### src/rtl/mem_access_unit.sv
// MEM stage: turns EX-stage loads/stores into a req/ack data-memory handshake and loads the MEM/WB register.
// Optional feature: define ACCESS_TIMEOUT_EN to abandon accesses whose ack does not arrive within TIMEOUT_CYCLES.
module mem_access_unit #(
  parameter int unsigned TIMEOUT_CYCLES = 255
) (
  input  logic        clk,
  input  logic        reset,
  input  logic        regwBooleanIN,
  input  logic        memwBooleanIN,
  input  logic        MemrBooleanIN,
  input  logic [31:0] AIN,
  input  logic [31:0] ALUResultIN,
  input  logic [3:0]  regselectordestIN,
  output logic        stall,
  output logic        mem_req,
  output logic        mem_we,
  output logic [31:0] mem_addr,
  output logic [31:0] mem_wdata,
  input  logic [31:0] mem_rdata,
  input  logic        mem_ack,
  output logic        regwBooleanWB,
  output logic        MemtoRegWB,
  output logic [31:0] ReadDataWB,
  output logic [31:0] ALUResultWB,
  output logic [3:0]  regselectordestWB,
  output logic        misalign_err,
  output logic        timeout_err
);

  typedef enum logic {IDLE = 1'b0, ACCESS = 1'b1} state_t;

  state_t      state_q, state_d;
  logic [31:0] addr_q, addr_d;
  logic [31:0] wdata_q, wdata_d;
  logic        we_q, we_d;
  logic        regw_q, regw_d;
  logic [3:0]  dest_q, dest_d;

  logic        wb_regw_q, wb_regw_d;
  logic        wb_m2r_q, wb_m2r_d;
  logic [31:0] wb_rdata_q, wb_rdata_d;
  logic [31:0] wb_alu_q, wb_alu_d;
  logic [3:0]  wb_dest_q, wb_dest_d;
  logic        mis_q, mis_d;

  logic        stall_c;
  logic        mem_op;
  logic        aligned;

`ifdef ACCESS_TIMEOUT_EN
  localparam logic [7:0] TO_LAST = 8'(TIMEOUT_CYCLES - 1);
  logic [7:0]  cnt_q, cnt_d;
  logic        to_q, to_d;
`else
  logic        cfg_unused;
  assign cfg_unused = |8'(TIMEOUT_CYCLES);
`endif

  assign mem_op  = memwBooleanIN | MemrBooleanIN;
  assign aligned = (ALUResultIN[1:0] == 2'b00);

  always_comb begin
    state_d    = state_q;
    addr_d     = addr_q;
    wdata_d    = wdata_q;
    we_d       = we_q;
    regw_d     = regw_q;
    dest_d     = dest_q;
    wb_regw_d  = 1'b0;
    wb_m2r_d   = 1'b0;
    wb_rdata_d = wb_rdata_q;
    wb_alu_d   = wb_alu_q;
    wb_dest_d  = wb_dest_q;
    mis_d      = 1'b0;
    stall_c    = 1'b0;
`ifdef ACCESS_TIMEOUT_EN
    cnt_d      = cnt_q;
    to_d       = 1'b0;
`endif
    case (state_q)
      IDLE: begin
        if (mem_op && !aligned) begin
          mis_d = 1'b1;
        end else if (mem_op) begin
          addr_d  = ALUResultIN;
          wdata_d = AIN;
          we_d    = memwBooleanIN;
          regw_d  = regwBooleanIN;
          dest_d  = regselectordestIN;
          stall_c = 1'b1;
          state_d = ACCESS;
`ifdef ACCESS_TIMEOUT_EN
          cnt_d   = 8'd0;
`endif
        end else begin
          wb_regw_d = regwBooleanIN;
          wb_alu_d  = ALUResultIN;
          wb_dest_d = regselectordestIN;
        end
      end
      ACCESS: begin
        stall_c = !mem_ack;
        if (mem_ack) begin
          state_d   = IDLE;
          wb_regw_d = we_q ? 1'b0 : regw_q;
          wb_m2r_d  = !we_q;
          wb_alu_d  = addr_q;
          wb_dest_d = dest_q;
          if (!we_q) wb_rdata_d = mem_rdata;
        end
`ifdef ACCESS_TIMEOUT_EN
        else if (cnt_q == TO_LAST) begin
          // Release the EX register in the expiry cycle so the abandoned op is dropped, not retried.
          stall_c = 1'b0;
          state_d = IDLE;
          to_d    = 1'b1;
          cnt_d   = 8'd0;
        end else begin
          cnt_d = cnt_q + 8'd1;
        end
`endif
      end
      default: state_d = IDLE;
    endcase
  end

  always_ff @(posedge clk or negedge reset) begin
    if (!reset) begin
      state_q    <= IDLE;
      addr_q     <= '0;
      wdata_q    <= '0;
      we_q       <= 1'b0;
      regw_q     <= 1'b0;
      dest_q     <= '0;
      wb_regw_q  <= 1'b0;
      wb_m2r_q   <= 1'b0;
      wb_rdata_q <= '0;
      wb_alu_q   <= '0;
      wb_dest_q  <= '0;
      mis_q      <= 1'b0;
`ifdef ACCESS_TIMEOUT_EN
      cnt_q      <= '0;
      to_q       <= 1'b0;
`endif
    end else begin
      state_q    <= state_d;
      addr_q     <= addr_d;
      wdata_q    <= wdata_d;
      we_q       <= we_d;
      regw_q     <= regw_d;
      dest_q     <= dest_d;
      wb_regw_q  <= wb_regw_d;
      wb_m2r_q   <= wb_m2r_d;
      wb_rdata_q <= wb_rdata_d;
      wb_alu_q   <= wb_alu_d;
      wb_dest_q  <= wb_dest_d;
      mis_q      <= mis_d;
`ifdef ACCESS_TIMEOUT_EN
      cnt_q      <= cnt_d;
      to_q       <= to_d;
`endif
    end
  end

  // Stall is combinational from EX inputs, so reset must mask it directly.
  assign stall             = reset & stall_c;
  assign mem_req           = (state_q == ACCESS);
  assign mem_we            = we_q;
  assign mem_addr          = addr_q;
  assign mem_wdata         = wdata_q;
  assign regwBooleanWB     = wb_regw_q;
  assign MemtoRegWB        = wb_m2r_q;
  assign ReadDataWB        = wb_rdata_q;
  assign ALUResultWB       = wb_alu_q;
  assign regselectordestWB = wb_dest_q;
  assign misalign_err      = mis_q;
`ifdef ACCESS_TIMEOUT_EN
  assign timeout_err       = to_q;
`else
  assign timeout_err       = 1'b0;
`endif

endmodule

### config.mk
export PLATFORM = ihp-sg13g2
export DESIGN_NAME = mem_access_unit
export DESIGN_NICKNAME = d
export VERILOG_FILES = /design/src/rtl/mem_access_unit.sv
export SDC_FILE = /design/constraint.sdc
export NUM_CORES = 1
export LEC_CHECK = 0
export BUFFER_PORTS_ARGS = -buffer_cell sg13g2_buf_4
export CORE_MARGIN = 20
export CORE_UTILIZATION = 50
export CTS_BUF_LIST = sg13g2_buf_4
export CTS_CLUSTER_DIAMETER = 60
export CTS_CLUSTER_SIZE = 4
export DETAILED_ROUTE_END_ITERATION = 7
export HOLD_SLACK_MARGIN = 0.02
export PLACE_DENSITY = 0.82
export SYNTH_ARGS = -nofsm -noshare
export SYNTH_HDL_FRONTEND = slang
export SYNTH_SLANG_ARGS = --single-unit
### constraint.sdc
create_clock -name clk -period 1.1 [get_ports clk]
set_input_delay 0.22 -clock clk [delete_from_list [all_inputs] [get_ports clk]]
set_output_delay 0.22 -clock clk [all_outputs]
set_load 0.005 [all_outputs]
Yosys cells after proc, flatten, opt, wreduce, memory -nomap -nowiden. Cells that the tools add are included.

Add/sub/neg operators: 0. Multiply operators: 0. Divide/modulo/power cells: 0. Order comparisons: 0. Equal/unequal tests: 3. Shift operators: 0. Mux-type cells: 22. Bitwise gates (word level): 5. Reductions and logical operators: 8.

Operator list (number): two-way mux 32 bit (3); one-hot mux 32 bit (2 select lines) (1); two-way mux 4 bit (3); two-way mux 1 bit (11); AND reduction 3 bit (3); one-hot mux 4 bit (2 select lines) (1); inequality test 2 bit (second input constant) (3); one-hot mux 1 bit (2 select lines) (3); zero test 1 bit (3); NOT 1 bit (3); zero test 2 bit (1); AND 1 bit (1); logical AND 1 bit (1); bitwise OR 1 bit (1).

Register bits after elaboration: 142. Latch bits: 0. Bits in writable memories: 0. Bits in read-only memories: 0. Bits of input ports: 106. Logic and storage cells: 50. Memories kept: 0.

Depth between registers and ports, before layout. Gate-level depths: netlist of the first run.

Word-level depth: 6. Mapped depth: 6. Gate-level depth less buffers: 3.

Worst setup path before layout of the first run. OpenSTA, ideal clock, no wires.

Kind: reg-to-output. Start: register state_q, in the netlist mem_req. End: output port stall. Data arrival time: 0.779 ns. Data required time: 0.880 ns. Path slack: 0.101 ns. Stages on the path, launching flop included: 7. Path through: dfrbpq_1 > buf_8 > or4_1 > buf_4 > buf_16 > buf_16 > a21oi_1.

Longest elaborated chain between the ends: 3.

Ends and longest elaborated chain: from (decl) (line 32) `state_t state_q, state_d;`; from (signal assigned) (line 146) `state_q <= state_d;`; NOT 1 bit (no source line); one-hot mux 1 bit (2 select lines) * (line 80) `case (state_q)`; AND 1 bit * (line 166) `assign stall = reset & stall_c;`; to (decl) (line 14) `output logic stall,`.

Mark *: on every way between the ends. The rest lies on a longest branch, timed or not.

Worst setup path in the final report of the first run.
Start: register state_q, in the netlist mem_req. End: output port mem_req.

RTL lines: to (decl) (line 15) `output logic mem_req,`.

No word-level cell between the ends.

==> run metrics, run 1 <==
via/cell ratio 5.77; status finished, violations left; hold path depth 2; synth warn 1; Synth top cells by count mux2_1, dfrbpq_1, buf_8; cell type with the largest total area after synthesis dfrbpq_1; RePlAce Congestion 0.565; Vias 4,635; Final Net Count 897; FF+latch count, synth 142; Die Width 187 um; Pins Over Slew Limit 0; # Max-Cap Violations 0; main flop type after synthesis dfrbpq_1; Critical Path End Type output port; DR WL/cell 37.0 um; Clock Skew 0.0127 ns; first-pass GRT wire length 36.7 mm; Detailed Route WL 29.7 mm; syn nets 461; clock tree buffer depth 3; Area Growth Syn to Fin 59.4%; initial antenna violation count 0; pin count of the biggest net entering global routing 17; maximum vdd ir drop 15.4 mV; fin crit share 110%; H-tree depth 5; Fmax achieved 0.824 GHz; Leak 458 nW; Hold/Removal Path Class in -> reg; Well Taps 0; root buffer cell buf_4; WL Metal4 920 um; minimum clock period 1.21 ns; Post-Syn Area 10,700 um^2; Area contributors post-synth dfrbpq_1, mux2_1, buf_8; number of port buffers 243; post-synth top area share 64.8%; vias in the first global route 4,626; CTS tree built; Mapped Cells 355; clock sink total 142; DRT Metal2 WL 16.6 mm; final worst slack -0.113 ns; antenna violation net count after detailed routing 0; initial DRC count 210; top-count cell post-synth mux2_1; layout cell share with drive strength beyond 1 41.8%; setup violators final 3; startpoint types register; Clock transition at path regs 0.04 ns; Initial Utilization 51.2%; Pwr Total 16.7 mW; max-fanout violation count 1; fill count 598; FF-to-FF path depth 5; wire length on Metal3 12.2 mm; worst-margin pin slew 0.273 ns; number of placement rows 38; Detailed Routing Iterations Pass 1 4; gr usage total 9.66%; Avg Cell Area, Syn 30.2 um^2; DP Area 14,600 um^2; critical path type reg -> out; DP HPWL 19.7 mm; post-synth cell types 20; total die area 34,800 um^2; grt ovf 0; I/O pin cnt 245; multi-input logic area 3290 um^2; Post-Layout Inst Area 17,100 um^2; share of the yosys chip area belonging to registers 64.8%; # diodes 0; RSZ-0062 raised after global routing true; die height 187 um; final hold vios 0; Max FO, Critical Path 8; area taken by flip-flops and latches 6960 um^2; DRC viols 0; P per Cell Area 977 nW/um^2; Slew HR 89.1%; failing checks max-fanout violations, negative setup slack; Core ar. 21,000 um^2; cts bufs inserted 49; Req. time, crit path 0.88 ns; Reg2Reg Setup Slack 0 ns; crit path DAT 0.99 ns; clock latency at the later pin of the worst-skew pair 0.39 ns
power breakdown:
part	internal (mW)	switching, mW
sequential	8.93	0.702
combinational	2.77	1.24
clock	1.66	1.43
total	13.4	3.37
placed cells by master (no fill, tap or decap), drive strengths merged:
cell type and instances:
mux2 173, or4 1, nor2 3, a21oi 1
nor4 2, a21o 1, buf 363, inv 16
nand2 2, tielo 1, nand2b 1, dfrbpq 142
and2 2, dlygate4sd3 94, nor3 1
metal layers:
layer	track usage, %	up-vias	part of all wire [%]
Metal2	24.8	2271	56
Metal3	14.9	91	41
Metal4	0	3	3.1
Metal1	-	2270	-
Metal5	0	-	0.067
cells by family (layout without fill, tap and decap cells):
group                  Yosys count  in the layout  synth area share [%]
AO/OA/AOI/OAI                    2              2                 0.203
other                            1              1                0.0676
buffers and inverters           25            473                  4.56
multiplexers                   173            173                  29.2
flip-flops                     142            142                  64.8
AND/OR/NAND/NOR                 12             12                  1.15
worst paths after layout:
check | start | to
worst max-delay path | mem_req | mem_req
worst min-delay path | AIN[31] | mem_wdata[31]
worst max register to register | mem_req | mem_wdata[27]
worst min register to register | mem_addr[1] | mem_addr[1]
max in group asynchronous | reset | mem_wdata[28]
min in group asynchronous | reset | regw_q
worst max-delay path, stage by stage, from the launching register on:
cell      delay [ns]
dfrbpq_2        0.21
buf_1           0.09
buf_8           0.08
buf_16          0.08
buf_16          0.08
buf_8           0.07
cell type report:
class                      instances  area share (%)
multi-input combinational        187            19.2
inverter                           2          0.0636
tie                                1          0.0424
clock inverter                    14           0.445
sequential                       142            40.6
timing repair buffer             408            35.4
clock buffer                      49            4.15
sequential cells by signal, indices dropped and copies added (netlist names):
register	cells
mem_addr	32
misalign_err	1
regselectordestWB	4
regwBooleanWB	1
ALUResultWB	32
ReadDataWB	32
mem_wdata	32
mem_we	1
mem_req	1
MemtoRegWB	1
regw_q	1
dest_q	4
through the flow:
step / instances / setup WS, ns / TNS (ns) / hold slack [ns] / util (%)
2_1_floorplan: 355 / 0.101 / 0 / 0.273 / -
3_3_place_gp: 638 / 0.0360 / 0 / 0.282 / 69.7
3_5_place_dp: 638 / -0.00245 / -0.00245 / 0.300 / 69.7
4_1_cts: 721 / -0.121 / -0.213 / 0.0201 / 75.1
5_1_grt: 803 / -0.178 / -0.383 / 0.00758 / 81.7
6_report: 803 / -0.113 / -0.226 / 0.0459 / 81.7
what timing repair did:
action                                 CTS  global route
hold buffers                            18            76
gates resized for setup                  9             7
pin swaps                                1             1
setup buffers                            2             6
setup endpoints to repair                4            25
endpoints found under the hold margin   18            76
(Power assumes the default switching activity.)
==> inputs of run 2 (changes only) <==
--- a/config.mk
+++ b/config.mk
@@ -9,10 +9,11 @@
 export CORE_MARGIN = 20
 export CORE_UTILIZATION = 50
 export CTS_BUF_LIST = sg13g2_buf_4
-export CTS_CLUSTER_DIAMETER = 60
+export CTS_CLUSTER_DIAMETER = 200
 export CTS_CLUSTER_SIZE = 4
 export DETAILED_ROUTE_END_ITERATION = 7
 export HOLD_SLACK_MARGIN = 0.02
+export MAX_ROUTING_LAYER = Metal4
 export PLACE_DENSITY = 0.82
 export SYNTH_ARGS = -nofsm -noshare
 export SYNTH_HDL_FRONTEND = slang
==> constraint.sdc (replaced) <==
create_clock -name clk -period 1.4 [get_ports clk]
set_input_delay 0.28 -clock clk [delete_from_list [all_inputs] [get_ports clk]]
set_output_delay 0.28 -clock clk [all_outputs]
set_load 0.005 [all_outputs]
==> run 2 against run 1 <==
Largest power group unchanged. Routed wire length is 20% lower. Clock power is 25% lower. Design area is 12% lower. Cell count is 14% lower. The flow finishes with violations (max-fanout violations).
==> run metrics, run 2 (synthesized netlist as in run 1, its figures left out) <==
status finished, violations left; failing checks max-fanout violations; initial DRC count 117 (-44%); clock tree buffer depth 3 (unchanged); DP HPWL 19.4 mm (-1.3%); Fmax achieved 0.762 GHz; worst-margin pin slew 0.250 ns (-0.0231 ns); cts bufs inserted 49 (unchanged); Well Taps 0 (unchanged); antenna violation net count after detailed routing 0 (unchanged); worst slack, placed 0.123 ns (+0.125 ns); gr usage total 12.6% (+3.0 points); critical path type reg -> out; cts hold-fix bufs 0 (-18); Leak 516 nW (+13%); Fin Hold WS 0.0837 ns (+0.0378 ns); most common cell after layout, fill and taps aside buf_4; setup violators final 0 (-3); Clock Skew 0.0149 ns (+0.00218 ns); clock latency at the later pin of the worst-skew pair 0.39 ns (about the same); Core ar. 21,000 um^2 (unchanged); Hold/Removal Path Class in -> reg; Detailed Route WL 23.8 mm (-20%); Post-CTS Setup Inserts 0 (-2); commonest non-fill, non-tap cells in the layout buf_4, mux2_1, dfrbpq_1, buf_1, buf_2; fin crit share 93.7%; DR WL/cell 34.3 um (-7.3%); DRC viols 0 (unchanged); P per Cell Area 833 nW/um^2 (-15%); grt ovf 0 (unchanged); RePlAce Congestion 0.712 (+26%); Critical Path End Type output port; Vias 3,839 (-17%); crit path DAT 1.03 ns (+0.04 ns); CTS tree built; # diodes 0 (unchanged); via/cell ratio 5.53 (-4.2%); Util after Layout 72.0% (-9.7 points); Pwr Total 12.6 mW (-25%); final hold vios 0 (unchanged); # Max-Cap Violations 0 (unchanged); minimum clock period 1.31 ns; DP Area 14,300 um^2 (-2.2%); max-fanout violation count 1 (unchanged); Area Growth Syn to Fin 40.6%; Final Net Count 788 (-12%); Initial Utilization 51.2% (unchanged); clock sink total 142 (unchanged); number of port buffers 243 (unchanged); Req. time, crit path 1.12 ns (+0.24 ns); Pins Over Slew Limit 0 (unchanged); pin count of the biggest net entering global routing 17 (unchanged); Detailed Routing Iterations Pass 1 4 (unchanged); total die area 34,800 um^2 (unchanged); Clock transition at path regs 0.04 ns (about the same); maximum vdd ir drop 9.97 mV (-35%); Post-Layout Inst Area 15,100 um^2 (-12%); H-tree depth 5 (unchanged); layout cell share with drive strength beyond 1 46.1% (+4.3 points); number of placement rows 38 (unchanged); die height 187 um (unchanged); vias in the first global route 4,460 (-3.6%); I/O pin cnt 245 (unchanged); root buffer cell buf_4; first-pass GRT wire length 34.4 mm (-6.2%); startpoint types register; Die Width 187 um (unchanged); Max FO, Critical Path 7 (-1); Slew HR 90.0% (+0.92 points); final worst slack 0.0880 ns (+0.201 ns); initial antenna violation count 0 (unchanged)
run 2: cell count changes in the layout (fill, tap and decap cells not counted):
cell | before | now
buf_1 | 31 | 33
buf_16 | 2 | 0
buf_2 | 13 | 17
buf_4 | 294 | 295
buf_8 | 23 | 3
dlygate4sd3_1 | 94 | 0
nand2b_1 | 1 | 0
nand2b_2 | 0 | 1
run 2: worst max-delay path: stages, from the launching register on:
cell and delay, ns:
dfrbpq_2 0.22, or4_1 0.24, a21oi_2 0.09, buf_4 0.11
run 2: layout make-up:
cell class / count / area, um^2
Fill cell: 839 / 5870
Sequential cell: 142 / 6960
Multi-Input combinational cell: 187 / 3290
Inverter: 2 / 10.9
Timing Repair Buffer: 299 / 4040
Clock inverter: 14 / 76.2
Clock buffer: 49 / 711
Tie cell: 1 / 7.26
run 2: per-stage QoR:
stage               setup TNS, ns  std cells
floorplan                       0        355
global placement                0        631
detailed placement              0        631
CTS                             0        694
global route              -0.0103        694
finish                          0        694
run 2: where the power goes:
part / switching (mW) / internal (mW)
Sequential: 0.492 / 7.01
Combinational: 0.801 / 1.94
Clock: 1.03 / 1.31
Total: 2.32 / 10.3
run 2: what timing repair did:
action                                  in CTS  in global routing
endpoints found under the setup margin       2                  2
resized for setup                            2                  4
pin swaps                                    1                  0
run 2: metal layers:
layer | wire length (um) | up-vias | GRT usage [%]
Metal1 | - | 2046 | -
Metal2 | 13100 | 1779 | 23.0
Metal3 | 10700 | 14 | 14.4
Metal4 | 116 | 0 | 0
Metal5 | 0 | - | -
run 2: path summary, 6_finish.rpt:
check                            start             end  slack [ns]  cells past startpoint
min                            AIN[12]   mem_wdata[12]        0.08                      2
min reg2reg                mem_addr[0]     mem_addr[0]        0.30                      1
max in group asynchronous        reset    mem_wdata[9]        0.77                      4
max reg2reg                    mem_req    mem_wdata[2]        0.28                      4
max                            mem_req           stall        0.09                      3
min in group asynchronous        reset  ReadDataWB[28]        0.13                      1
==> inputs of run 3 (changes only) <==
--- a/config.mk
+++ b/config.mk
@@ -6,6 +6,7 @@
 export NUM_CORES = 1
 export LEC_CHECK = 0
 export BUFFER_PORTS_ARGS = -buffer_cell sg13g2_buf_4
+export CORE_ASPECT_RATIO = 0.6
 export CORE_MARGIN = 20
 export CORE_UTILIZATION = 50
 export CTS_BUF_LIST = sg13g2_buf_4
==> run 3 against run 2 <==
The flow still finishes with violations (max-fanout violations). Maximum frequency increased by 3.2%. Largest cell class unchanged. Global-route usage up 0.23 points. Clock-buffer cell count stayed put. Die area up 1.1%. Core utilization rose by 0.96 points. Register-to-register slack lost 0.03 ns. Critical endpoint is now mem_req.
==> run metrics, run 3 (synthesized netlist as in run 1, its figures left out) <==
worst reg2reg path startpoint mem_req; critical path type reg -> out; hold worst-path end mem_addr[16]; Top Usage Layer GRT Metal2; P per Cell Area 838 nW/um^2 (+0.49%); Leak 501 nW (-3.0%); DP Area 14,300 um^2 (about the same); Net Sw Power 2.39 mW (+2.8%); root buffer cell buf_4; layout cell share with drive strength beyond 1 44.6% (-1.5 points); fin crit share 90.8% (-2.9 points); final hold vios 0 (unchanged); Max FO, Critical Path 8 (+1); clock latency at the later pin of the worst-skew pair 0.38 ns (about the same); Hold/Removal Path Class in -> reg; cts hold-fix bufs 0 (unchanged); Detailed Route WL 24.6 mm (+3.3%); Vias 3,977 (+3.6%); Well Taps 0 (unchanged); Req. time, crit path 1.12 ns (about the same); Detailed Routing Iterations Pass 1 4 (unchanged); Sw Share 18.9% (+0.42 points); fill count 808 (-3.7%); Slowest cell on crit path dfrbpq_2; RePlAce Congestion 0.723 (+1.6%); crit path DAT 0.99 ns (-0.04 ns); CP Cell Sequence buf_4, buf_4, buf_4; vias in the first global route 4,714 (+5.7%); Critical Path End Type output port; Reg2Reg Setup Slack 0.25 ns (-0.03 ns); commonest non-fill, non-tap cells in the layout buf_4, mux2_1, dfrbpq_1, buf_1, inv_1; startpoint types register; Pwr Total 12.6 mW (+0.47%); GR Util Metal4 0% (unchanged); clock tree buffer depth 3 (unchanged); DR WL/cell 35.2 um (+2.5%); most common cell after layout, fill and taps aside buf_4; DRC viols 0 (unchanged); maximum vdd ir drop 17.5 mV (+75%); grt ovf 0 (unchanged); Area Growth Syn to Fin 40.5% (about the same); # diodes 0 (unchanged); RR Endpoint ReadDataWB[7]; FF-to-FF path depth 4 (unchanged); clock power share 18.8% (+0.2 points); Pins Over Slew Limit 0 (unchanged); Fmax achieved 0.787 GHz (+3.2%); Slew HR 84.4% (-5.7 points); total die area 35,200 um^2 (+1.1%); minimum clock period 1.27 ns (-0.0413 ns); antenna violation net count after detailed routing 0 (unchanged); CTS tree built; failing checks max-fanout violations; Clock transition at path regs 0.04 ns (about the same); number of port buffers 243 (unchanged); Util after Layout 73.0% (+0.96 points); via/cell ratio 5.69 (+2.9%); clock sink total 142 (unchanged); pin count of the biggest net entering global routing 17 (unchanged); RSZ-0062 raised after global routing false; initial DRC count 139 (+19%); Reg power frac 59.6% (about the same); # Max-Cap Violations 0 (unchanged); CP peak stage delay 0.23 ns (about the same); first-pass GRT wire length 36.6 mm (+6.4%); Post-Layout Inst Area 15,100 um^2 (about the same); Final TNS setup 0 ns (unchanged); GR Util Metal2 21.9% (-1.1 points); Final Instance Count excl. Fillers 699 (+0.72%); hold path depth 2 (unchanged); number of placement rows 29 (-24%); internal power 10.3 mW (about the same); DP Cell Count 635 (+0.63%); Die Width 229 um (+23%); initial antenna violation count 0 (unchanged); status finished, violations left; most frequent CP cell buf_4; Final Net Count 793 (+0.63%); die height 154 um (-18%); cts bufs inserted 49 (unchanged); gr usage total 12.9% (+0.23 points); max-fanout violation count 1 (unchanged); worst hold start ALUResultIN[16]; Clock Skew 0.0107 ns (-0.00416 ns); Metal3 Track Usage GR 15.9% (+1.5 points); Crit. Startpoint mem_req; DP HPWL 20.3 mm (+4.6%); Core ar. 20,700 um^2 (-1.3%); Initial Utilization 51.9% (+0.70 points); setup violators final 0 (unchanged); I/O pin cnt 245 (unchanged); worst-margin pin slew 0.392 ns (+0.142 ns); combinational power share 21.6% (-0.2 points); H-tree depth 5 (unchanged)
## run 3: changes by cell type in the layout (fill, tap and decap cells not counted)
cell,before,now
a21oi_1,0,1
a21oi_2,1,0
buf_1,33,44
buf_2,17,11
buf_4,295,297
buf_8,3,1
nand2b_1,0,1
nand2b_2,1,0
## run 3: power groups by stage
stage	logic, mW	clock network, mW	registers (mW)
floorplan	0.946	0	7.43
global placement	2.70	0	7.56
detailed placement	2.77	0	7.58
CTS	2.78	2.40	7.55
global route	2.92	2.60	7.63
finish	2.73	2.38	7.53
## run 3: how the worst max path moves through the flow
stage	endpoint	slack (ns)	cells after the start
2_1_floorplan	stall	0.34	5
3_3_place_gp	ALUResultWB[26]	0.13	5
3_5_place_dp	ReadDataWB[7]	0.12	5
4_1_cts	mem_req	0.02	3
5_1_grt	mem_req	0.04	3
6_report	mem_req	0.13	3
## run 3: area by class of cell
class	count	area [um^2]	share of cell area [%]
flip-flops and latches	142	6960	46.1
repair buffers	304	4040	26.8
multi-input cells	187	3280	21.8
clock buffers	49	711	4.71
clock inverters	14	76.2	0.505
inverters	2	10.9	0.0721
tie cells	1	7.26	0.0481
## run 3: worst max-delay path, delay by kind of cell (launching register included)
family	cells	cell delay (ns)
flops	1	0.23
buf+inv	3	0.39
## run 3: per-stage QoR
stage,setup WS (ns),hold slack (ns)
2_1_floorplan,0.337,0.273
3_5_place_dp,0.122,0.288
5_1_grt,0.0397,0.0419
6_report,0.129,0.0869
4_1_cts,0.0187,0.0713
3_3_place_gp,0.129,0.289
## run 3: per-layer routing
metal / part of all wire, % / wire length, um
Metal5: 0 / 0
Metal4: 0.35 / 87
Metal3: 47 / 11700
Metal2: 52 / 12800
## run 3: timing repair
item                                   in CTS  in global routing
resized for setup                           3                  2
setup buffers                               1                  0
pin swaps                                   1                  0
endpoints found under the hold margin       0                  0
setup endpoints to repair                   2                  1
